This design was run with a modified .lib file in place of the original IHP SG13G2 PDK's. Gate delays, capacitances and power were changed (see the excerpt below), so these are not the results of the original IHP SG13G2. The PDK's .lef, .gds and wire RC files are unchanged.

[src/rtl/pipelined_rca_addsub.sv]
// Pipelined ripple-carry adder/subtractor.
//
// full_adder            : single-bit full adder cell, purely combinational.
//
// pipelined_rca_addsub  : DATA_WIDTH-bit add/subtract split into NUM_SEG
//                         segments of SEG_WIDTH full_adder cells. Each segment
//                         sits in its own pipeline stage. Operands skew forward
//                         and partial results de-skew with the data. Both sides
//                         use a valid/ready handshake.
//   clk        in   rising-edge clock
//   reset      in   asynchronous active-high reset
//   in_valid   in   operands valid
//   in_ready   out  block accepts this cycle (combinational from out_ready)
//   a, b       in   DATA_WIDTH operands
//   sub        in   0: a+b, 1: a-b (a + ~b + 1)
//   out_valid  out  result valid
//   out_ready  in   consumer accepts result
//   sum        out  DATA_WIDTH+1 result, MSB is the final carry-out
//   cout_int   out  per-bit full-adder carry-outs of this result
//   overflow   out  signed overflow (carry into MSB ^ carry out of MSB)

module full_adder (
    input  logic a_i,
    input  logic b_i,
    input  logic cin_i,
    output logic sum_c_o,
    output logic cout_c_o
);

    assign sum_c_o  = a_i ^ b_i ^ cin_i;
    assign cout_c_o = (a_i & b_i) | (cin_i & (a_i ^ b_i));

endmodule

module pipelined_rca_addsub #(
    parameter int unsigned DATA_WIDTH = 8,
    parameter int unsigned SEG_WIDTH  = 4
) (
    input  logic                  clk,
    input  logic                  reset,
    input  logic                  in_valid,
    output logic                  in_ready,
    input  logic [DATA_WIDTH-1:0] a,
    input  logic [DATA_WIDTH-1:0] b,
    input  logic                  sub,
    output logic                  out_valid,
    input  logic                  out_ready,
    output logic [DATA_WIDTH:0]   sum,
    output logic [DATA_WIDTH-1:0] cout_int,
    output logic                  overflow
);

    localparam int unsigned NUM_SEG = DATA_WIDTH / SEG_WIDTH;
    localparam int unsigned LAST    = NUM_SEG - 1;

    // Reject configurations that cannot be split into whole segments.
    if (SEG_WIDTH == 0 || (DATA_WIDTH % SEG_WIDTH) != 0) begin : g_cfg_err
        $error("pipelined_rca_addsub: DATA_WIDTH must be a multiple of SEG_WIDTH");
    end

    // b is inverted once at the input; the inverted copy travels down the pipe,
    // so later stages need no knowledge of sub beyond the stage-0 carry-in.
    logic [DATA_WIDTH-1:0] b_x_w;
    assign b_x_w = b ^ {DATA_WIDTH{sub}};

    // Combinational results of every segment's ripple chain.
    logic [DATA_WIDTH-1:0] fa_sum_w;
    logic [DATA_WIDTH-1:0] fa_cout_w;
    logic [NUM_SEG-1:0]    seg_carry_w;
    logic                  msb_ovf_w;

    // Per-stage state.
    logic [NUM_SEG-1:0]    vld_q,   vld_d;
    logic [NUM_SEG-1:0]    carry_q, carry_d;
    logic [NUM_SEG-1:0]    adv;
    logic [DATA_WIDTH-1:0] a_q   [NUM_SEG];
    logic [DATA_WIDTH-1:0] a_d   [NUM_SEG];
    logic [DATA_WIDTH-1:0] bx_q  [NUM_SEG];
    logic [DATA_WIDTH-1:0] bx_d  [NUM_SEG];
    logic [DATA_WIDTH-1:0] res_q [NUM_SEG];
    logic [DATA_WIDTH-1:0] res_d [NUM_SEG];
    logic [DATA_WIDTH-1:0] co_q  [NUM_SEG];
    logic [DATA_WIDTH-1:0] co_d  [NUM_SEG];
    logic                  ovf_q, ovf_d;

    // Segment ripple chains: segment 0 from the raw inputs, segment s from the
    // operands and carry registered by stage s-1.
    for (genvar s = 0; s < NUM_SEG; s++) begin : g_seg
        logic [SEG_WIDTH-1:0] a_w;
        logic [SEG_WIDTH-1:0] b_w;
        logic [SEG_WIDTH:0]   c_w;

        if (s == 0) begin : g_head
            assign a_w    = a[SEG_WIDTH-1:0];
            assign b_w    = b_x_w[SEG_WIDTH-1:0];
            assign c_w[0] = sub;
        end else begin : g_body
            assign a_w    = a_q[s-1][s*SEG_WIDTH +: SEG_WIDTH];
            assign b_w    = bx_q[s-1][s*SEG_WIDTH +: SEG_WIDTH];
            assign c_w[0] = carry_q[s-1];
        end

        for (genvar i = 0; i < SEG_WIDTH; i++) begin : g_bit
            full_adder u_fa (
                .a_i      (a_w[i]),
                .b_i      (b_w[i]),
                .cin_i    (c_w[i]),
                .sum_c_o  (fa_sum_w[s*SEG_WIDTH + i]),
                .cout_c_o (c_w[i+1])
            );
        end

        assign fa_cout_w[s*SEG_WIDTH +: SEG_WIDTH] = c_w[SEG_WIDTH:1];
        assign seg_carry_w[s]                      = c_w[SEG_WIDTH];

        // The last segment holds the MSB; c_w[SEG_WIDTH-1] is the carry into it
        // (the raw carry-in when the whole word is a single bit).
        if (s == LAST) begin : g_tail
            assign msb_ovf_w = c_w[SEG_WIDTH] ^ c_w[SEG_WIDTH-1];
        end
    end

    // Elastic advance: a stage moves when empty or when its successor moves.
    always_comb begin
        adv       = '0;
        adv[LAST] = !vld_q[LAST] || out_ready;
        for (int k = 1; k < NUM_SEG; k++) begin
            adv[LAST-k] = !vld_q[LAST-k] || adv[LAST-k+1];
        end
    end

    assign in_ready = adv[0];

    // Next-state for every stage; stalled stages hold their contents.
    always_comb begin
        vld_d   = vld_q;
        carry_d = carry_q;
        ovf_d   = ovf_q;
        for (int s = 0; s < NUM_SEG; s++) begin
            a_d[s]   = a_q[s];
            bx_d[s]  = bx_q[s];
            res_d[s] = res_q[s];
            co_d[s]  = co_q[s];
        end

        if (adv[0]) begin
            vld_d[0]   = in_valid;
            a_d[0]     = a;
            bx_d[0]    = b_x_w;
            res_d[0]   = fa_sum_w;
            co_d[0]    = fa_cout_w;
            carry_d[0] = seg_carry_w[0];
        end

        // Lower segments come from the previous stage, segment s is fresh.
        for (int s = 1; s < NUM_SEG; s++) begin
            if (adv[s]) begin
                vld_d[s]   = vld_q[s-1];
                a_d[s]     = a_q[s-1];
                bx_d[s]    = bx_q[s-1];
                res_d[s]   = res_q[s-1];
                co_d[s]    = co_q[s-1];
                carry_d[s] = seg_carry_w[s];
                res_d[s][s*SEG_WIDTH +: SEG_WIDTH] = fa_sum_w[s*SEG_WIDTH +: SEG_WIDTH];
                co_d[s][s*SEG_WIDTH +: SEG_WIDTH]  = fa_cout_w[s*SEG_WIDTH +: SEG_WIDTH];
            end
        end

        if (adv[LAST]) begin
            ovf_d = msb_ovf_w;
        end
    end

    // Stage registers; reset discards anything in flight.
    always_ff @(posedge clk or posedge reset) begin
        if (reset) begin
            vld_q   <= '0;
            carry_q <= '0;
            ovf_q   <= 1'b0;
            for (int s = 0; s < NUM_SEG; s++) begin
                a_q[s]   <= '0;
                bx_q[s]  <= '0;
                res_q[s] <= '0;
                co_q[s]  <= '0;
            end
        end else begin
            vld_q   <= vld_d;
            carry_q <= carry_d;
            ovf_q   <= ovf_d;
            for (int s = 0; s < NUM_SEG; s++) begin
                a_q[s]   <= a_d[s];
                bx_q[s]  <= bx_d[s];
                res_q[s] <= res_d[s];
                co_q[s]  <= co_d[s];
            end
        end
    end

    // Outputs come straight from the last stage register.
    assign out_valid = vld_q[LAST];
    assign sum       = {carry_q[LAST], res_q[LAST]};
    assign cout_int  = co_q[LAST];
    assign overflow  = ovf_q;

endmodule

[config.mk]
export PLATFORM = ihp-sg13g2
export DESIGN_NAME = pipelined_rca_addsub
export DESIGN_NICKNAME = d
export VERILOG_FILES = /design/src/rtl/pipelined_rca_addsub.sv
export SDC_FILE = /design/constraint.sdc
export NUM_CORES = 1
export LEC_CHECK = 0
export CORE_AREA = 35 35 132 135
export CTS_CLUSTER_SIZE = 8
export DETAILED_ROUTE_END_ITERATION = 10
export DIE_AREA = 0 0 167 170
export DONT_BUFFER_PORTS = 1
export HOLD_SLACK_MARGIN = 0.06
export LIB_FILES = /design/modified/sg13g2_stdcell_typ_1p20V_25C.lib
export MAX_ROUTING_LAYER = Metal4
export PLACE_DENSITY = 0.54
export RECOVER_POWER = 50
export SLEW_MARGIN = 20
export SYNTH_ARGS = -nofsm -noshare
export SYNTH_HDL_FRONTEND = slang
export SYNTH_SLANG_ARGS = --single-unit
[constraint.sdc]
create_clock -name clk -period 1.6 [get_ports clk]
set_input_delay 0.16 -clock clk [delete_from_list [all_inputs] [get_ports clk]]
set_output_delay 0.16 -clock clk [all_outputs]
set_load 0.005 [all_outputs]
[ihp-sg13g2_excerpts/config.mk]
# Excerpt of ihp-sg13g2/config.mk
# A value set with ?= is a default, which the design's own settings replace.
export DONT_USE_CELLS += \
sg13g2_lgcp_1 \
sg13g2_sighold \
sg13g2_slgcp_1 \
sg13g2_dfrbp_2
export MIN_ROUTING_LAYER    ?= Metal2
export MAX_ROUTING_LAYER    ?= Metal5
[ihp-sg13g2_excerpts/tech.lef]
# Excerpt of ihp-sg13g2/lef/sg13g2_tech.lef
LAYER Metal1
  TYPE ROUTING ;
  DIRECTION HORIZONTAL ;
  PITCH 0.42 ;
  WIDTH 0.16 ;
END Metal1
LAYER Metal2
  TYPE ROUTING ;
  DIRECTION VERTICAL ;
  PITCH 0.48 ;
  WIDTH 0.20 ;
END Metal2
LAYER Metal3
  TYPE ROUTING ;
  DIRECTION HORIZONTAL ;
  PITCH 0.42 ;
  WIDTH 0.20 ;
END Metal3
LAYER Metal4
  TYPE ROUTING ;
  DIRECTION VERTICAL ;
  PITCH 0.48 ;
  WIDTH 0.20 ;
END Metal4
LAYER Metal5
  TYPE ROUTING ;
  DIRECTION HORIZONTAL ;
  PITCH 0.42 ;
  WIDTH 0.20 ;
END Metal5
# Excerpt of ihp-sg13g2/lef/sg13g2_stdcell.lef
SITE CoreSite
  CLASS CORE ;
  SIZE 0.48 BY 3.78 ;
END CoreSite
[ihp-sg13g2_excerpts/setRC.tcl]
# Excerpt of ihp-sg13g2/setRC.tcl
# kohm/um and pF/um, for estimates until the routed wires are extracted.
set_layer_rc -layer Metal2 -resistance 2.53519E-03 -capacitance 1.69121E-04
set_layer_rc -layer Metal3 -resistance 1.54329E-03 -capacitance 1.82832E-04
set_layer_rc -layer Metal4 -resistance 6.31424E-04 -capacitance 1.66454E-04
set_layer_rc -layer Metal5 -resistance 6.84051E-04 -capacitance 8.57431E-05
set_wire_rc -signal -resistance 2.07259E-03 -capacitance 1.73072E-04
set_wire_rc -clock -resistance 2.48603E-03 -capacitance 1.44812E-04
[ihp-sg13g2_excerpts/modified/cells.lib]
/* Modified .lib (not the original IHP SG13G2 values) */
/* An excerpt, not the whole library; the values are the modified ones that the flow read. It holds,
   for a selection of cell families, the type with the most total area after synthesis (run 1). Some
   cells of the worst setup path after synthesis (run 1) are included. Some of that path's arcs have
   their delay table, with only the index points near the path's slews and loads. Where several
   tables fit an arc's edges, the slowest sets its delay; tables that set no delay on this path are
   left out. Further tables are examples, with their first few index points only. Other cells,
   attributes and tables are omitted. */
/* /design/modified/sg13g2_stdcell_typ_1p20V_25C.lib (modified) */
library (sg13g2_stdcell_typ_1p20V_25C) {
  delay_model : table_lookup;
  capacitive_load_unit (1,pf);
  leakage_power_unit : "1pW";
  time_unit : "1ns";
  voltage_unit : "1V";
  input_threshold_pct_fall : 50;
  input_threshold_pct_rise : 50;
  nom_voltage : 1.2;
  output_threshold_pct_fall : 50;
  output_threshold_pct_rise : 50;
  slew_lower_threshold_pct_fall : 20;
  slew_lower_threshold_pct_rise : 20;
  slew_upper_threshold_pct_fall : 80;
  slew_upper_threshold_pct_rise : 80;
  power_lut_template (POWER_7x7ds1) {
    variable_1 : input_transition_time;
    variable_2 : total_output_net_capacitance;
  }
  lu_table_template (TIMING_DELAY_7x7ds1) {
    variable_1 : input_net_transition;
    variable_2 : total_output_net_capacitance;
  }
  power_lut_template (passive_POWER_7x1ds1) {
    variable_1 : input_transition_time;
  }
  cell (sg13g2_a21oi_1) {
    area : 9.072;
    cell_leakage_power : 160.268;
    pin (Y) {
      direction : "output";
      function : "!((A1*A2)+B1)";
      timing () {
        related_pin : "A1";
        timing_sense : negative_unate;
        timing_type : combinational;
        cell_rise (TIMING_DELAY_7x7ds1) {
          index_1 ("0.0186, 0.0966");
          index_2 ("0.001, 0.0234");
          values ( \
            "0.0548849, 0.209083", \
            "0.0849979, 0.24706" \
          );
        }
      }
    }
    pin (A1) {
      direction : "input";
      capacitance : 0.00229058;
      rise_capacitance : 0.0022693;
      fall_capacitance : 0.00231186;
    }
    pin (A2) {
      direction : "input";
      capacitance : 0.00231761;
      rise_capacitance : 0.00235282;
      fall_capacitance : 0.0022824;
    }
    pin (B1) {
      direction : "input";
      capacitance : 0.0021875;
      rise_capacitance : 0.00224109;
      fall_capacitance : 0.00213392;
    }
  }
  cell (sg13g2_and2_1) {
    area : 9.072;
    cell_leakage_power : 210.543;
    pin (X) {
      direction : "output";
      function : "(A*B)";
      timing () {
        related_pin : "B";
        timing_sense : positive_unate;
        timing_type : combinational;
        cell_fall (TIMING_DELAY_7x7ds1) {
          index_1 ("0.0186, 0.0966");
          index_2 ("0.001, 0.0234");
          values ( \
            "0.0761916, 0.146277", \
            "0.120734, 0.192221" \
          );
        }
      }
    }
    pin (A) {
      direction : "input";
      capacitance : 0.00172894;
      rise_capacitance : 0.00173017;
      fall_capacitance : 0.0017277;
    }
    pin (B) {
      direction : "input";
      capacitance : 0.00172456;
      rise_capacitance : 0.00176086;
      fall_capacitance : 0.00168826;
    }
  }
  cell (sg13g2_buf_1) {
    area : 7.2576;
    cell_leakage_power : 119.142;
    pin (X) {
      direction : "output";
      function : "A";
      timing () {
        related_pin : "A";
        timing_sense : positive_unate;
        timing_type : combinational;
        cell_rise (TIMING_DELAY_7x7ds1) {
          index_1 ("0.0186, 0.0966, 0.174");
          index_2 ("0.001, 0.0234, 0.039");
          values ( \
            "0.0432398, 0.100324, 0.138235", \
            "0.0721876, 0.129828, 0.167801", \
            "0.0902956, 0.148578, 0.186478" \
          );
        }
      }
    }
    pin (A) {
      direction : "input";
      capacitance : 0.00196915;
      rise_capacitance : 0.00199468;
      fall_capacitance : 0.00194362;
    }
  }
  cell (sg13g2_dfrbpq_1) {
    area : 48.9888;
    cell_leakage_power : 913.824;
    pin (Q) {
      direction : "output";
      function : "IQ";
      timing () {
        related_pin : "CLK";
        timing_sense : non_unate;
        timing_type : rising_edge;
        cell_fall (TIMING_DELAY_7x7ds1) {
          index_1 ("0.0186, 0.0966");
          index_2 ("0.001, 0.0234");
          values ( \
            "0.180513, 0.244668", \
            "0.224516, 0.288818" \
          );
        }
      }
    }
    pin (CLK) {
      direction : "input";
      capacitance : 0.00252041;
      rise_capacitance : 0.00270211;
      fall_capacitance : 0.00230842;
      internal_power () {
        rise_power (passive_POWER_7x1ds1) {
          index_1 ("0.0186, 0.0966");
          values ( \
            "0.0146922, 0.0141785" \
          );
        }
      }
    }
    pin (D) {
      direction : "input";
      capacitance : 0.00129185;
      rise_capacitance : 0.00128267;
      fall_capacitance : 0.00130105;
    }
    pin (RESET_B) {
      direction : "input";
      capacitance : 0.00462886;
      rise_capacitance : 0.0046379;
      fall_capacitance : 0.00462133;
    }
    ff (IQ,IQN) {
      clear : "RESET_B'";
      clocked_on : "CLK";
      next_state : "D";
    }
  }
  cell (sg13g2_inv_1) {
    area : 5.4432;
    cell_leakage_power : 127.266;
    pin (Y) {
      direction : "output";
      function : "!(A)";
      timing () {
        related_pin : "A";
        timing_sense : negative_unate;
        timing_type : combinational;
        cell_rise (TIMING_DELAY_7x7ds1) {
          index_1 ("0.0186, 0.0966");
          index_2 ("0.001, 0.0234");
          values ( \
            "0.0277623, 0.114611", \
            "0.0537751, 0.171962" \
          );
        }
      }
    }
    pin (A) {
      direction : "input";
      capacitance : 0.00215059;
      rise_capacitance : 0.0021894;
      fall_capacitance : 0.00211178;
    }
  }
  cell (sg13g2_mux2_1) {
    area : 18.144;
    cell_leakage_power : 310.387;
    pin (X) {
      direction : "output";
      function : "(!S*A0)+(S*A1)";
      timing () {
        related_pin : "S";
        timing_sense : positive_unate;
        timing_type : combinational;
        when : "(!A0 * A1)";
        cell_fall (TIMING_DELAY_7x7ds1) {
          index_1 ("0.174, 0.3294");
          index_2 ("0.001, 0.0234");
          values ( \
            "0.197646, 0.280604", \
            "0.239138, 0.326254" \
          );
        }
      }
      internal_power () {
        related_pin : "S";
        rise_power (POWER_7x7ds1) {
          index_1 ("0.0186, 0.0966, 0.174");
          index_2 ("0.001, 0.0234, 0.039");
          values ( \
            "0.0117998, 0.0122946, 0.0123303", \
            "0.0116811, 0.0121507, 0.0122267", \
            "0.0116405, 0.0120181, 0.0120982" \
          );
        }
      }
    }
    pin (A0) {
      direction : "input";
      capacitance : 0.0025303;
      rise_capacitance : 0.00256894;
      fall_capacitance : 0.00249165;
    }
    pin (A1) {
      direction : "input";
      capacitance : 0.002625;
      rise_capacitance : 0.00266348;
      fall_capacitance : 0.00258651;
    }
    pin (S) {
      direction : "input";
      capacitance : 0.00459578;
      rise_capacitance : 0.0046379;
      fall_capacitance : 0.00455367;
    }
  }
  cell (sg13g2_nand2_1) {
    area : 7.2576;
    cell_leakage_power : 119.431;
    pin (Y) {
      direction : "output";
      function : "!(A*B)";
    }
    pin (A) {
      direction : "input";
      capacitance : 0.0024819;
      rise_capacitance : 0.00251777;
      fall_capacitance : 0.00244603;
    }
    pin (B) {
      direction : "input";
      capacitance : 0.00256118;
      rise_capacitance : 0.00266259;
      fall_capacitance : 0.00245977;
    }
  }
  cell (sg13g2_nand4_1) {
    area : 10.8864;
    pin (Y) {
      direction : "output";
      function : "!(A*B*C*D)";
      timing () {
        related_pin : "B";
        timing_sense : negative_unate;
        timing_type : combinational;
        cell_fall (TIMING_DELAY_7x7ds1) {
          index_1 ("0.0186, 0.0966");
          index_2 ("0.001, 0.0234");
          values ( \
            "0.0605397, 0.211818", \
            "0.0825388, 0.239041" \
          );
        }
      }
    }
    pin (A) {
      direction : "input";
      capacitance : 0.00246909;
      rise_capacitance : 0.00249612;
      fall_capacitance : 0.00244204;
    }
    pin (B) {
      direction : "input";
      capacitance : 0.00258889;
      rise_capacitance : 0.002672;
      fall_capacitance : 0.00250577;
    }
    pin (C) {
      direction : "input";
      capacitance : 0.002605;
      rise_capacitance : 0.00269904;
      fall_capacitance : 0.00251096;
    }
    pin (D) {
      direction : "input";
      capacitance : 0.00257943;
      rise_capacitance : 0.00268429;
      fall_capacitance : 0.00247458;
    }
  }
  cell (sg13g2_nor2_1) {
    area : 7.2576;
    cell_leakage_power : 121.898;
    pin (Y) {
      direction : "output";
      function : "!(A+B)";
      timing () {
        related_pin : "A";
        timing_sense : negative_unate;
        timing_type : combinational;
        cell_rise (TIMING_DELAY_7x7ds1) {
          index_1 ("0.0186, 0.0966");
          index_2 ("0.001, 0.0234, 0.039");
          values ( \
            "0.0503375, 0.2075, 0.315235", \
            "0.0787327, 0.244848, 0.352945" \
          );
        }
      }
    }
    pin (A) {
      direction : "input";
      capacitance : 0.00276702;
      rise_capacitance : 0.00274108;
      fall_capacitance : 0.00279295;
    }
    pin (B) {
      direction : "input";
      capacitance : 0.00265634;
      rise_capacitance : 0.00272342;
      fall_capacitance : 0.00258926;
    }
  }
  cell (sg13g2_o21ai_1) {
    area : 9.072;
    cell_leakage_power : 119.042;
    pin (Y) {
      direction : "output";
      function : "!((A1+A2)*B1)";
      timing () {
        related_pin : "A2";
        timing_sense : negative_unate;
        timing_type : combinational;
        cell_rise (TIMING_DELAY_7x7ds1) {
          index_1 ("0.0186, 0.0966");
          index_2 ("0.001, 0.0234");
          values ( \
            "0.0777835, 0.287764", \
            "0.116904, 0.335149" \
          );
        }
      }
    }
    pin (A1) {
      direction : "input";
      capacitance : 0.00266352;
      rise_capacitance : 0.0027367;
      fall_capacitance : 0.00259035;
    }
    pin (A2) {
      direction : "input";
      capacitance : 0.00263907;
      rise_capacitance : 0.00278676;
      fall_capacitance : 0.00249139;
    }
    pin (B1) {
      direction : "input";
      capacitance : 0.00253561;
      rise_capacitance : 0.0026067;
      fall_capacitance : 0.00246452;
    }
  }
  cell (sg13g2_or3_2) {
    area : 14.5152;
    cell_leakage_power : 160.162;
    pin (X) {
      direction : "output";
      function : "(A+B+C)";
      timing () {
        related_pin : "A";
        timing_sense : positive_unate;
        timing_type : combinational;
        cell_rise (TIMING_DELAY_7x7ds1) {
          index_1 ("0.0186, 0.0966, 0.174");
          index_2 ("0.001, 0.0468, 0.078");
          values ( \
            "0.0811709, 0.161457, 0.209338", \
            "0.128887, 0.209944, 0.257686", \
            "0.163074, 0.246341, 0.293945" \
          );
        }
      }
    }
    pin (A) {
      direction : "input";
      capacitance : 0.00237883;
      rise_capacitance : 0.00238646;
      fall_capacitance : 0.0023712;
    }
    pin (B) {
      direction : "input";
      capacitance : 0.00231982;
      rise_capacitance : 0.00235182;
      fall_capacitance : 0.00228781;
    }
    pin (C) {
      direction : "input";
      capacitance : 0.00220497;
      rise_capacitance : 0.0022954;
      fall_capacitance : 0.00211455;
    }
  }
  cell (sg13g2_xnor2_1) {
    area : 14.5152;
    cell_leakage_power : 383.691;
    pin (Y) {
      direction : "output";
      function : "!(A^B)";
      timing () {
        related_pin : "A";
        timing_sense : non_unate;
        timing_type : combinational;
        cell_rise (TIMING_DELAY_7x7ds1) {
          index_1 ("0.0186, 0.0966, 0.174");
          index_2 ("0.001, 0.0234, 0.039");
          values ( \
            "0.0495005, 0.169638, 0.251476", \
            "0.0745634, 0.198911, 0.28108", \
            "0.090133, 0.224194, 0.307073" \
          );
        }
      }
      internal_power () {
        related_pin : "B";
        rise_power (POWER_7x7ds1) {
          index_1 ("0.0186, 0.0966");
          index_2 ("0.001, 0.0234");
          values ( \
            "0.0147161, 0.014655", \
            "0.0140923, 0.014384" \
          );
        }
      }
    }
    pin (A) {
      direction : "input";
      capacitance : 0.00562179;
      rise_capacitance : 0.00565498;
      fall_capacitance : 0.0055886;
    }
    pin (B) {
      direction : "input";
      capacitance : 0.00508831;
      rise_capacitance : 0.00510961;
      fall_capacitance : 0.00506701;
    }
  }
}
The following results are with the modified .lib, not the original.
Word level (Yosys, flattened, before mapping)
Index checks and enable logic that the tools add are counted.

Bits in registers: 45. Input port bits: 21. Word-level logic and storage cells: 57.

Bitwise logic cells: 42. Reductions and logical operators: 4.

Operators with widths (number): $xor 1x1->1 (17); $and 1x1->1 (16); $or 1x1->1 (8); $xor 8x8->8 (1); $logic_not 1->1 (2); $logic_or 1x1->1 (2).

Depth between registers and ports, before layout
Gate-level depths: netlist (run 1).

Depth in word-level cells: 10. Gate-level depth with buffers: 7. Gate-level depth less buffers: 6.

Cells and area by module
A second synthesis (run 1) with hierarchy kept.

Cells, all modules: 144. Area, all modules: 3140.7 um^2.

Modules (own cells, without submodules): pipelined_rca_addsub (instances 1, cells each 104, area each 2719.8 um^2, seq. area each 1714.6 um^2); full_adder (instances 8, cells each 5, area each 52.6 um^2, seq. area each 0.0 um^2).

Least setup slack after synthesis (run 1)
Ideal clock, no wire load.

Path kind: reg-to-reg. From: register a_q[13] (netlist bit). To: register ovf_q (netlist: overflow). Data arrival time: 0.917 ns. Data required time: 1.445 ns. Slack: 0.528 ns. Stages on the path, launching flop included: 6. Path buffers: 0. Period minus slack after synthesis: 1.072 ns. Cell sequence: dfrbpq_1 and2_1 o21ai_1 nand4_1 mux2_1 o21ai_1.

Longest elaborated chain between the ends: 8.

Ends and longest elaborated chain: from (decl) (RTL line 76) `logic [DATA_WIDTH-1:0] a_q [NUM_SEG];`; from (signal, indexed assignment) (RTL line 191) `a_q[s] <= a_d[s];`; $xor 1x1->1 (RTL line 31) `assign cout_c_o = (a_i & b_i) | (cin_i & (a_i ^ b_i));`; $and 1x1->1 (RTL line 31); $or 1x1->1 (*) (RTL line 31); $and 1x1->1 (*) (RTL line 31); $or 1x1->1 (*) (RTL line 31); $and 1x1->1 (RTL line 31); $or 1x1->1 (RTL line 31); $xor 1x1->1 (*) (RTL line 119) `assign msb_ovf_w = c_w[SEG_WIDTH] ^ c_w[SEG_WIDTH-1];`; to (signal assigned) (RTL line 189) `ovf_q <= ovf_d;`; to (decl) (RTL line 84) `logic ovf_q, ovf_d;`.

Mark *: on every way between the ends. The rest lies on a longest branch, timed or not. A chain may end at the register's enable or synchronous reset.

Worst setup path after layout (run 1)
From: register vld_q[1]. To: output in_ready.

Longest elaborated chain between the ends: 3.

Ends and longest elaborated chain: from (decl) (RTL line 73) `logic [NUM_SEG-1:0] vld_q, vld_d;`; from (signal assigned) (RTL line 187) `vld_q <= vld_d;`; $logic_not 1->1 (RTL line 126) `adv[LAST] = !vld_q[LAST] || out_ready;`; $logic_or 1x1->1 (RTL line 126); $logic_or 1x1->1 (RTL line 128) `adv[LAST-k] = !vld_q[LAST-k] || adv[LAST-k+1];`; to (decl) (RTL line 42) `output logic in_ready,`.

No other way between the ends.

Cells and area after synthesis (run 1), for the excerpt's cell types
Cells by type: dfrbpq_1 (number 35, area 1714.6 um^2); mux2_1 (number 15, area 272.2 um^2); xnor2_1 (number 13, area 188.7 um^2); nand2_1 (number 23, area 166.9 um^2); o21ai_1 (number 17, area 154.2 um^2); buf_1 (number 20, area 145.2 um^2); a21oi_1 (number 9, area 81.6 um^2); nor2_1 (number 8, area 58.1 um^2); nand4_1 (number 4, area 43.5 um^2); or3_2 (number 3, area 43.5 um^2); and2_1 (number 4, area 36.3 um^2); inv_1 (number 4, area 21.8 um^2); other types (14) (number 39, area 462.7 um^2); total (number 194, area 3389.3 um^2).

Slew, load and delay along the worst setup path after synthesis (run 1)
Ideal clock, no wire load.

Path kind: reg-to-reg. Launch clock arrival: 0.0000 ns.

Arcs: dfrbpq_1 (pins CLK to Q, edge in and out rise to fall, slew at the input 0.0000 ns, load 0.0113 pF, cell delay 0.1995 ns); and2_1 (pins B to X, edge in and out fall to fall, slew at the input 0.0516 ns, load 0.0075 pF, cell delay 0.1157 ns); o21ai_1 (pins A2 to Y, edge in and out fall to rise, slew at the input 0.0435 ns, load 0.0027 pF, cell delay 0.1061 ns); nand4_1 (pins B to Y, edge in and out rise to fall, slew at the input 0.0890 ns, load 0.0175 pF, cell delay 0.1953 ns); mux2_1 (pins S to X, edge in and out fall to fall, slew at the input 0.1911 ns, load 0.0025 pF, cell delay 0.2078 ns); o21ai_1 (pins A2 to Y, edge in and out fall to rise, slew at the input 0.0419 ns, load 0.0013 pF, cell delay 0.0921 ns).

Data arrival time: 0.9165 ns. Data required time: 1.4446 ns. Slack: 0.5281 ns.

The following results are with the modified .lib, not the original.
==> results.md, run 1 <==
* Critical Path Start: vld_q[1]
* Final setup margin at 0.247 ns
* Area post-placement at 0.00328 mm²
* Area delta synth->final at 2.03%
* Most common library cell in the layout ignoring fill and taps: dfrbpq_1
* Clock latency on the worst-skew pair at 0.18 ns
* Die width at 167 µm
* Share of layout cells above drive strength 1 at 10.2%
* Worst hold path class: primary input to register
* Max-fanout violation count at 0
* Synth Area per Inst at 17.5 µm²
* Post-synthesis cell type with the largest combined area: dfrbpq_1
* Antenna Violating Nets Remaining at 0
* Synth area leaders: dfrbpq_1 51%, mux2_1 8.0%, xnor2_1 5.6%, nand2_1 4.9%, o21ai_1 4.6%
* Outcome: finished, final reports clean
* Worst EP required at 1.44 ns
* Pwr per Cell Area at 802 mW/mm²
* Endpoints failing setup at 0
* TNS Setup at 0 ns
* Seq/Total Area, Yosys at 50.6%
* Metal4 GRT Util at 0%
* Row cnt at 25
* R2R Path Start: vld_q[1]
* Initial core utilization at 37.0%
* Post-CTS Setup Repair Bufs at 0
* TritonCTS clock tree: built
* XOR/XNOR Fraction of Synth Area at 8.57%
* Diodes inserted at 0
* Total gr overflow at 0
* Design Area, Final at 0.00346 mm²
* Fmax at 0.739 GHz
* Tapcells at 0
* Max clock buf depth at 2
* Worst Setup Start Kind: register
* FF-to-FF setup slack at 0.33 ns
* Final Hold Vio Count at 0
* Global Route Usage Sum at 4.15%
* CP Capture Type: output port
* Pins Over Slew Limit at 0
* Largest net degree at the start of global routing at 13
* Clock sink count at 35
* Post-Route WL at 6.15 mm
* Most used routing layer: Metal2
* Critical path's most frequent cell: buf_1
* Worst path slowest cell: dfrbpq_1
* Initial antenna violation count at 0
* Top cell type's share of synthesized area at 50.6%
* RSZ-0062 raised after global routing: no
* Largest family of logic cells by synthesized area: simple AND/OR/NAND/NOR gates
* Dpl ws at 0.319 ns
* Final Cycle Share at 84.5%
* Post-synthesis compound-gate area fraction at 9.69%
* Pre-Repair DR Iteration Count at 4
* Post-synthesis mux area share at 8.03%
* First-pass GRT wire length at 9.07 mm
* Hold Startpoint: in_valid
* Mapped Nets at 215
* Hold buffers post-CTS at 0
* Htree depth at 3
* GPL Wtd Cong at 0.625
* Cts repair resizes at 0
* Clock Skew at 0.00300 ns
* Simple-gate share of the synthesized area at 16.3%
* Crit-path max FO at 6
* Vias at 1246
* Total CTS buffers at 9
* Critical path cell sequence: nor2b_1 -> and2_1 -> inv_1 -> buf_1 -> buf_1
* I/O pins at 41
* CTS Root Cell: buf_4
* Post-Syn Area at 0.00339 mm²
* Drt initial violations at 53
* Maxcap violations at 0
* VDD IR max at 0.00672 V
* Main synth FF type: dfrbpq_1
* Core area at 0.00916 mm²
* Synth unique cells at 26
* Layout Nets at 215
* Avg WL per Cell at 31.2 µm
* GR Util Metal2 at 7.72%
* Synth warn at 1
* Port Buf Inserts at 0
* Least-Margin Pin Slew at 0.364 ns
* LEAKAGE at 546 nW
* Period minus WS final at 1.35 ns
* Vias in the first global route at 1258
* Worst Path Arrival at 1.19 ns
* Yosys reg bits at 35
* HPWL after DPL at 5.19 mm
* Clk slew on worst S/H paths at 0.03 ns
* DIE AREA at 0.0284 mm²
* DR vias/cell at 6.32
* Max transition margin at 85.5%
* Detailed-route DRC error count at 0
* Most frequent cells in the layout: 35 x dfrbpq_1, 23 x nand2_1, 17 x o21ai_1
* Delay of the slowest critical-path stage at 0.25 ns
* Crit path kind: register to output port
* Post-synthesis cell count at 194
* Metal3 usage at 4.61%
* Die H at 170 µm
-- path summary, 6_finish.rpt --
check                      cells after the start       end
max                                            5  in_ready
min                                            1  vld_q[0]
max reg2reg                                    6  co_q[10]
min reg2reg                                    1  vld_q[1]
max in group asynchronous                      3   co_q[9]
min in group asynchronous                      1   a_q[13]
-- metrics by stage --
step | util, % | power, W | hold WS, ns | instances
finish | 37.7 | 0.00277 | 0.0811 | 197
global route | 37.7 | 0.00289 | 0.0735 | 197
CTS | 37.8 | 0.00281 | 0.0776 | 197
detailed placement | 35.8 | 0.00233 | 0.275 | 183
global placement | 35.8 | 0.00232 | 0.259 | 183
floorplan | - | 0.00229 | 0.253 | 194
-- layout make-up --
type	instances	area [µm²]
multi-input cells	130	1440
clock buffers	14	176
inverters	4	21.8
flip-flops and latches	35	1710
fillers	579	5700
repair buffers	14	103
-- layer usage --
metal	share of wire [%]	wire [µm]	up-vias
Metal1	-	-	674
Metal2	56	3430	554
Metal3	43	2640	18
Metal4	1.2	74	0
Metal5	0	0	-
-- cell families (layout without fill, tap and decap cells) --
| group | Yosys count | count (layout) |
|---|---|---|
| xor gates and xnor gates | 20 | 20 |
| DFF | 35 | 35 |
| AOI/OAI and AO/OA | 33 | 33 |
| and+or+nand+nor | 62 | 62 |
| buffers and inverters | 29 | 32 |
| muxes | 15 | 15 |
-- sequential cells by signal, summed over array words and instances (netlist names) --
register	cells
sum	8
vld_q	2
overflow	1
cout_int	8
res_q	4
co_q	4
a_q	4
bx_q	4
-- power breakdown --
group | internal [W] | switching, W | total (W)
Sequential | 0.00187 | 0.0000942 | 0.00197
Clock | 0.000289 | 0.000185 | 0.000475
Combinational | 0.000215 | 0.000114 | 0.000329
-- synth_stat cells, types with 2 or more instances --
master    count
mux2_1       15
or2_1         4
and2_1        4
o21ai_1      17
nor2_1        8
a21o_1        5
or3_2         3
nor2b_1       2
buf_2         3
buf_1        20
nor3_1        2
a21oi_1       9
dfrbpq_1     35
nand2_1      23
xor2_1        7
xnor2_1      13
nand2b_1      5
nand4_1       4
nand3_1       4
inv_1         4
a221oi_1      2
-- worst max-delay path: cells and delay by family, from the launching register on --
| kind | cells | cell delay [ns] |
|---|---|---|
| and+or+nand+nor | 2 | 0.41 |
| buffers and inverters | 3 | 0.34 |
| DFF | 1 | 0.25 |
No activity file was read; power rests on OpenSTA's default activity.
==> run 2: changes to the inputs <==
Clock period 1.6 ns to 1.3 ns, I/O delays scaled along.
The following results are with the modified .lib, not the original.
==> run 2 against run 1 <==
  * Wire length grew 3.4%
  * Combinational power increased by 27%
  * Count of clock-buffer cells in the layout unchanged
  * Sequential share of layout area decreased by 0.64 points
  * Design area rose by 1.3%
  * Die area unchanged
  * Critical path depth unchanged
==> results.md, run 2 (synthesized netlist as in run 1, its figures left out) <==
* Most common library cell in the layout ignoring fill and taps: dfrbpq_1
* Core area at 0.00916 mm²
* Worst hold path class: primary input to register
* Port Buf Inserts at 0
* TNS Setup at 0 ns
* Pre-Repair DR Iteration Count at 4
* Max-fanout violation count at 0
* Row cnt at 25
* Initial core utilization at 37.0%
* TritonCTS clock tree: built
* Die width at 167 µm
* Antenna Violating Nets Remaining at 0
* Tapcells at 0
* Pins Over Slew Limit at 0
* Global Route Usage Sum at 4.32%
* Layout Nets at 220
* Largest net degree at the start of global routing at 13
* Vias at 1269
* Clock sink count at 35
* First-pass GRT wire length at 9.54 mm
* Endpoints failing setup at 0
* Design Area, Final at 0.00350 mm²
* Worst Setup Start Kind: register
* Fmax at 0.839 GHz
* Initial antenna violation count at 0
* Htree depth at 3
* Clk slew on worst S/H paths at 0.03 ns
* Most frequent cells in the layout: 35 x dfrbpq_1, 23 x nand2_1, 18 x buf_1
* Diodes inserted at 0
* HPWL after DPL at 5.14 mm
* Least-Margin Pin Slew at 0.267 ns
* Worst EP required at 1.33 ns
* Crit path kind: register to register
* Maxcap violations at 0
* Total CTS buffers at 9
* I/O pins at 41
* DIE AREA at 0.0284 mm²
* CTS Root Cell: buf_4
* Clock latency on the worst-skew pair at 0.19 ns
* Pwr per Cell Area at 981 mW/mm²
* Area post-placement at 0.00331 mm²
* Highest metal used: Metal4
* Max clock buf depth at 2
* Total gr overflow at 0
* Final Hold Vio Count at 0
* Post-Route WL at 6.35 mm
* Drt initial violations at 64
* DR vias/cell at 6.28
* Area of the multi-input gates at 0.00144 mm²
* DRT Metal2 WL at 3.59 mm
* CP Capture Type: register
* Detailed-route DRC error count at 0
* FILL cells at 588
* Avg WL per Cell at 31.4 µm
* Crit-path max FO at 5
* FF-to-FF setup slack at 0.11 ns
* GPL Wtd Cong at 0.620
* Clock Skew at 0.00330 ns
* VDD IR max at 0.00374 V
* FF/Latch Area at 0.00171 mm²
* Routed wl Metal4 at 44 µm
* Post-CTS Setup Repair Bufs at 0
* Max transition margin at 89.4%
* RSZ-0062 raised after global routing: no
* Outcome: finished, final reports clean
* Share of layout cells above drive strength 1 at 9.90%
* LEAKAGE at 541 nW
* Period minus WS final at 1.19 ns
* Final Cycle Share at 91.7%
* Area delta synth->final at 3.37%
* Worst Path Arrival at 1.22 ns
* Die H at 170 µm
* Vias in the first global route at 1288
* DR WL Metal3 at 2.72 mm
## run 2: cell count changes in the layout (fill, tap and decap cells not counted), sizes merged
cell,change
dlygate4sd3,+1
buf,+4
## run 2: through the flow
stage,instances,total power [W],util (%),setup WS (ns),hold slack [ns]
finish,202,0.00344,38.2,0.108,0.0961
global route,202,0.00358,38.2,0.00681,0.0822
detailed placement,187,0.00288,36.1,0.134,0.228
floorplan,194,0.00282,-,0.150,0.223
global placement,187,0.00287,36.1,0.148,0.227
CTS,202,0.00348,38.2,0.0995,0.0899
## run 2: per-layer routing
layer / vias up / global-route usage, %
Metal3: 13 / 4.84
Metal2: 575 / 7.97
Metal4: 0 / 0
Metal5: - / -
Metal1: 681 / -
## run 2: where the power goes
group	switching [W]	total (W)	internal (W)
registers	0.000117	0.00242	0.00231
logic	0.000147	0.000419	0.000271
clock network	0.000238	0.000595	0.000356
total	0.000503	0.00344	0.00293
## run 2: layout make-up
class,instances,area share [%]
sequential,35,48.9
multi-input combinational,130,41.2
clock buffer,14,5.02
timing repair buffer,19,4.19
inverter,4,0.673
## run 2: what timing repair did
action | in CTS | in global routing
hold endpoints to repair | 1 | 0
gates resized for setup | 0 | 1
setup endpoints to repair | 0 | 1
hold buffers | 1 | 0
## run 2: worst max-delay path, cell delays in order (launching register included)
cell	delay (ns)
dfrbpq_1	0.25
a21o_1	0.20
nand4_1	0.06
nand4_1	0.20
mux2_1	0.22
o21ai_1	0.10
## run 2: final timing paths
kind,from,to,cells past startpoint
max in group asynchronous,reset,res_q[8],2
min,b[7],bx_q[15],2
max reg2reg,co_q[11],overflow,5
min in group asynchronous,reset,bx_q[12],1
max,co_q[11],overflow,5
min reg2reg,vld_q[0],vld_q[1],1
==> run 3: changes to the inputs <==
Settings changed: CORE_AREA 35 35 132 135 to 30 30 127 130, DIE_AREA 0 0 167 170 to 0 0 157 160.
The following results are with the modified .lib, not the original.
==> run 3 against run 2 <==
  * Sequential power barely moved
  * Maximum frequency is 0.37% lower
  * Sequential cell count unchanged
  * Via count is essentially flat
  * Wire length shrank 1.7%
  * Critical path depth stayed put
  * Combinational power hardly changed
  * Clock power down 1%
  * Die area fell by 12%
  * Setup slack lost 0.0044 ns
  * Critical endpoint unchanged
  * Largest cell class unchanged
==> results.md, run 3 (synthesized netlist as in run 1, its figures left out) <==
* Worst hold path class: primary input to register
* Global Route Usage Sum at 4.91%
* Pre-Repair DR Iteration Count at 4
* Area delta synth->final at 3.10%
* Worst EP required at 1.33 ns
* Post-layout util at 36.9%
* Final Hold Vio Count at 0
* Diodes inserted at 0
* Flop pwr share at 70.7%
* LEAKAGE at 573 nW
* Largest net degree at the start of global routing at 13
* GPL Wtd Cong at 0.610
* Max-fanout violation count at 0
* Antenna Violating Nets Remaining at 0
* Tapcells at 0
* TNS Setup at 0 ns
* Final Cycle Share at 92.0%
* Clock Power Share at 17.2%
* Sw power at 0.000494 W
* Initial antenna violation count at 0
* Total CTS buffers at 9
* Pins Over Slew Limit at 0
* Final Non-Filler Cells at 201
* Clock latency on the worst-skew pair at 0.18 ns
* Least-Margin Pin Slew at 0.282 ns
* Initial core utilization at 35.7%
* Drt initial violations at 53
* Port Buf Inserts at 0
* Top Family by Delay on Critical Path: simple AND/OR/NAND/NOR gates
* Total gr overflow at 0
* Delay of the slowest critical-path stage at 0.24 ns
* Net Sw Frac at 14.4%
* Crit path kind: register to register
* Period minus WS final at 1.20 ns
* CP Capture Type: register
* Detailed-route DRC error count at 0
* Clk slew on worst S/H paths at 0.03 ns
* Max clock buf depth at 2
* DR vias/cell at 6.32
* Worst Path Arrival at 1.23 ns
* Vias in the first global route at 1349
* Design Area, Final at 0.00349 mm²
* Critical path buffers and inverters at 0
* Layout Nets at 219
* Most common library cell in the layout ignoring fill and taps: dfrbpq_1
* Post-Route WL at 6.24 mm
* Share of layout cells above drive strength 1 at 9.45%
* Fmax at 0.836 GHz
* Die width at 157 µm
* Crit-path max FO at 4
* Die H at 160 µm
* Worst path slowest cell: dfrbpq_1
* Cts repair resizes at 0
* First-pass GRT wire length at 9.62 mm
* Max transition margin at 88.7%
* TritonCTS clock tree: built
* I/O pins at 41
* Internal Dissipation at 0.00293 W
* Core area at 0.00948 mm²
* Clock sink count at 35
* DIE AREA at 0.0251 mm²
* Pwr per Cell Area at 981 mW/mm²
* Htree depth at 3
* Avg WL per Cell at 31.1 µm
* HPWL after DPL at 5.07 mm
* Most frequent cells in the layout: 35 x dfrbpq_1, 23 x nand2_1, 17 x o21ai_1, 17 x buf_1, 15 x mux2_1
* Outcome: finished, final reports clean
* FF-to-FF setup slack at 0.10 ns
* Maxcap violations at 0
* Critical path's most frequent cell: o21ai_1
* Placed Cells at 186
* RSZ-0062 raised after global routing: no
* Row cnt at 26
* VDD IR max at 0.00395 V
* Comb pwr share at 12.1%
* Critical path cell sequence: and2_1 -> o21ai_1 -> nand4_1 -> mux2_1 -> o21ai_1
* Area post-placement at 0.00331 mm²
* Worst Setup Start Kind: register
* Endpoints failing setup at 0
* Vias at 1270
* CTS Root Cell: buf_4
* Clock Skew at 0.00323 ns
## run 3: routing by layer
layer | wire length, µm | GRT usage [%]
Metal2 | 3570 | 9.31
Metal4 | 99 | 0
Metal5 | 0 | -
Metal3 | 2570 | 5.31
## run 3: final cells by class
type,instances,area (µm²)
flip-flops and latches,35,1710
multi-input cells,130,1440
inverters,4,21.8
fillers,604,5990
clock buffers,14,176
repair buffers,18,140
## run 3: final timing paths
check	start	to	depth (start not counted)
min in group asynchronous	reset	a_q[15]	1
hold / removal	b[7]	bx_q[15]	2
max in group asynchronous	reset	vld_q[1]	3
setup / recovery	a_q[13]	overflow	5
hold reg to reg	vld_q[0]	vld_q[1]	1
setup reg to reg	a_q[13]	overflow	5
## run 3: what timing repair did
item | in CTS | in global routing
hold buffers | 1 | 0
endpoints found under the hold margin | 1 | 0
setup buffers | 0 | 0
## run 3: through the flow
step | hold slack (ns) | power (W) | worst slack [ns]
floorplan | 0.223 | 0.00282 | 0.150
global placement | 0.228 | 0.00286 | 0.141
detailed placement | 0.235 | 0.00287 | 0.103
CTS | 0.0872 | 0.00347 | 0.0895
global route | 0.0775 | 0.00357 | 0.00653
finish | 0.0995 | 0.00343 | 0.104
## run 3: worst register-to-register path: stages (launching register included)
cell and delay (ns):
dfrbpq_1 0.24, and2_1 0.14, o21ai_1 0.12, nand4_1 0.22, mux2_1 0.22, o21ai_1 0.10
## run 3: power by group through the flow
stage | Sequential (W) | Clock (W) | Combinational [W]
2_1_floorplan | 0.00238 | 0 | 0.000440
3_3_place_gp | 0.00245 | 0 | 0.000408
3_5_place_dp | 0.00246 | 0 | 0.000417
4_1_cts | 0.00244 | 0.000607 | 0.000421
5_1_grt | 0.00246 | 0.000651 | 0.000457
6_report | 0.00242 | 0.000588 | 0.000416
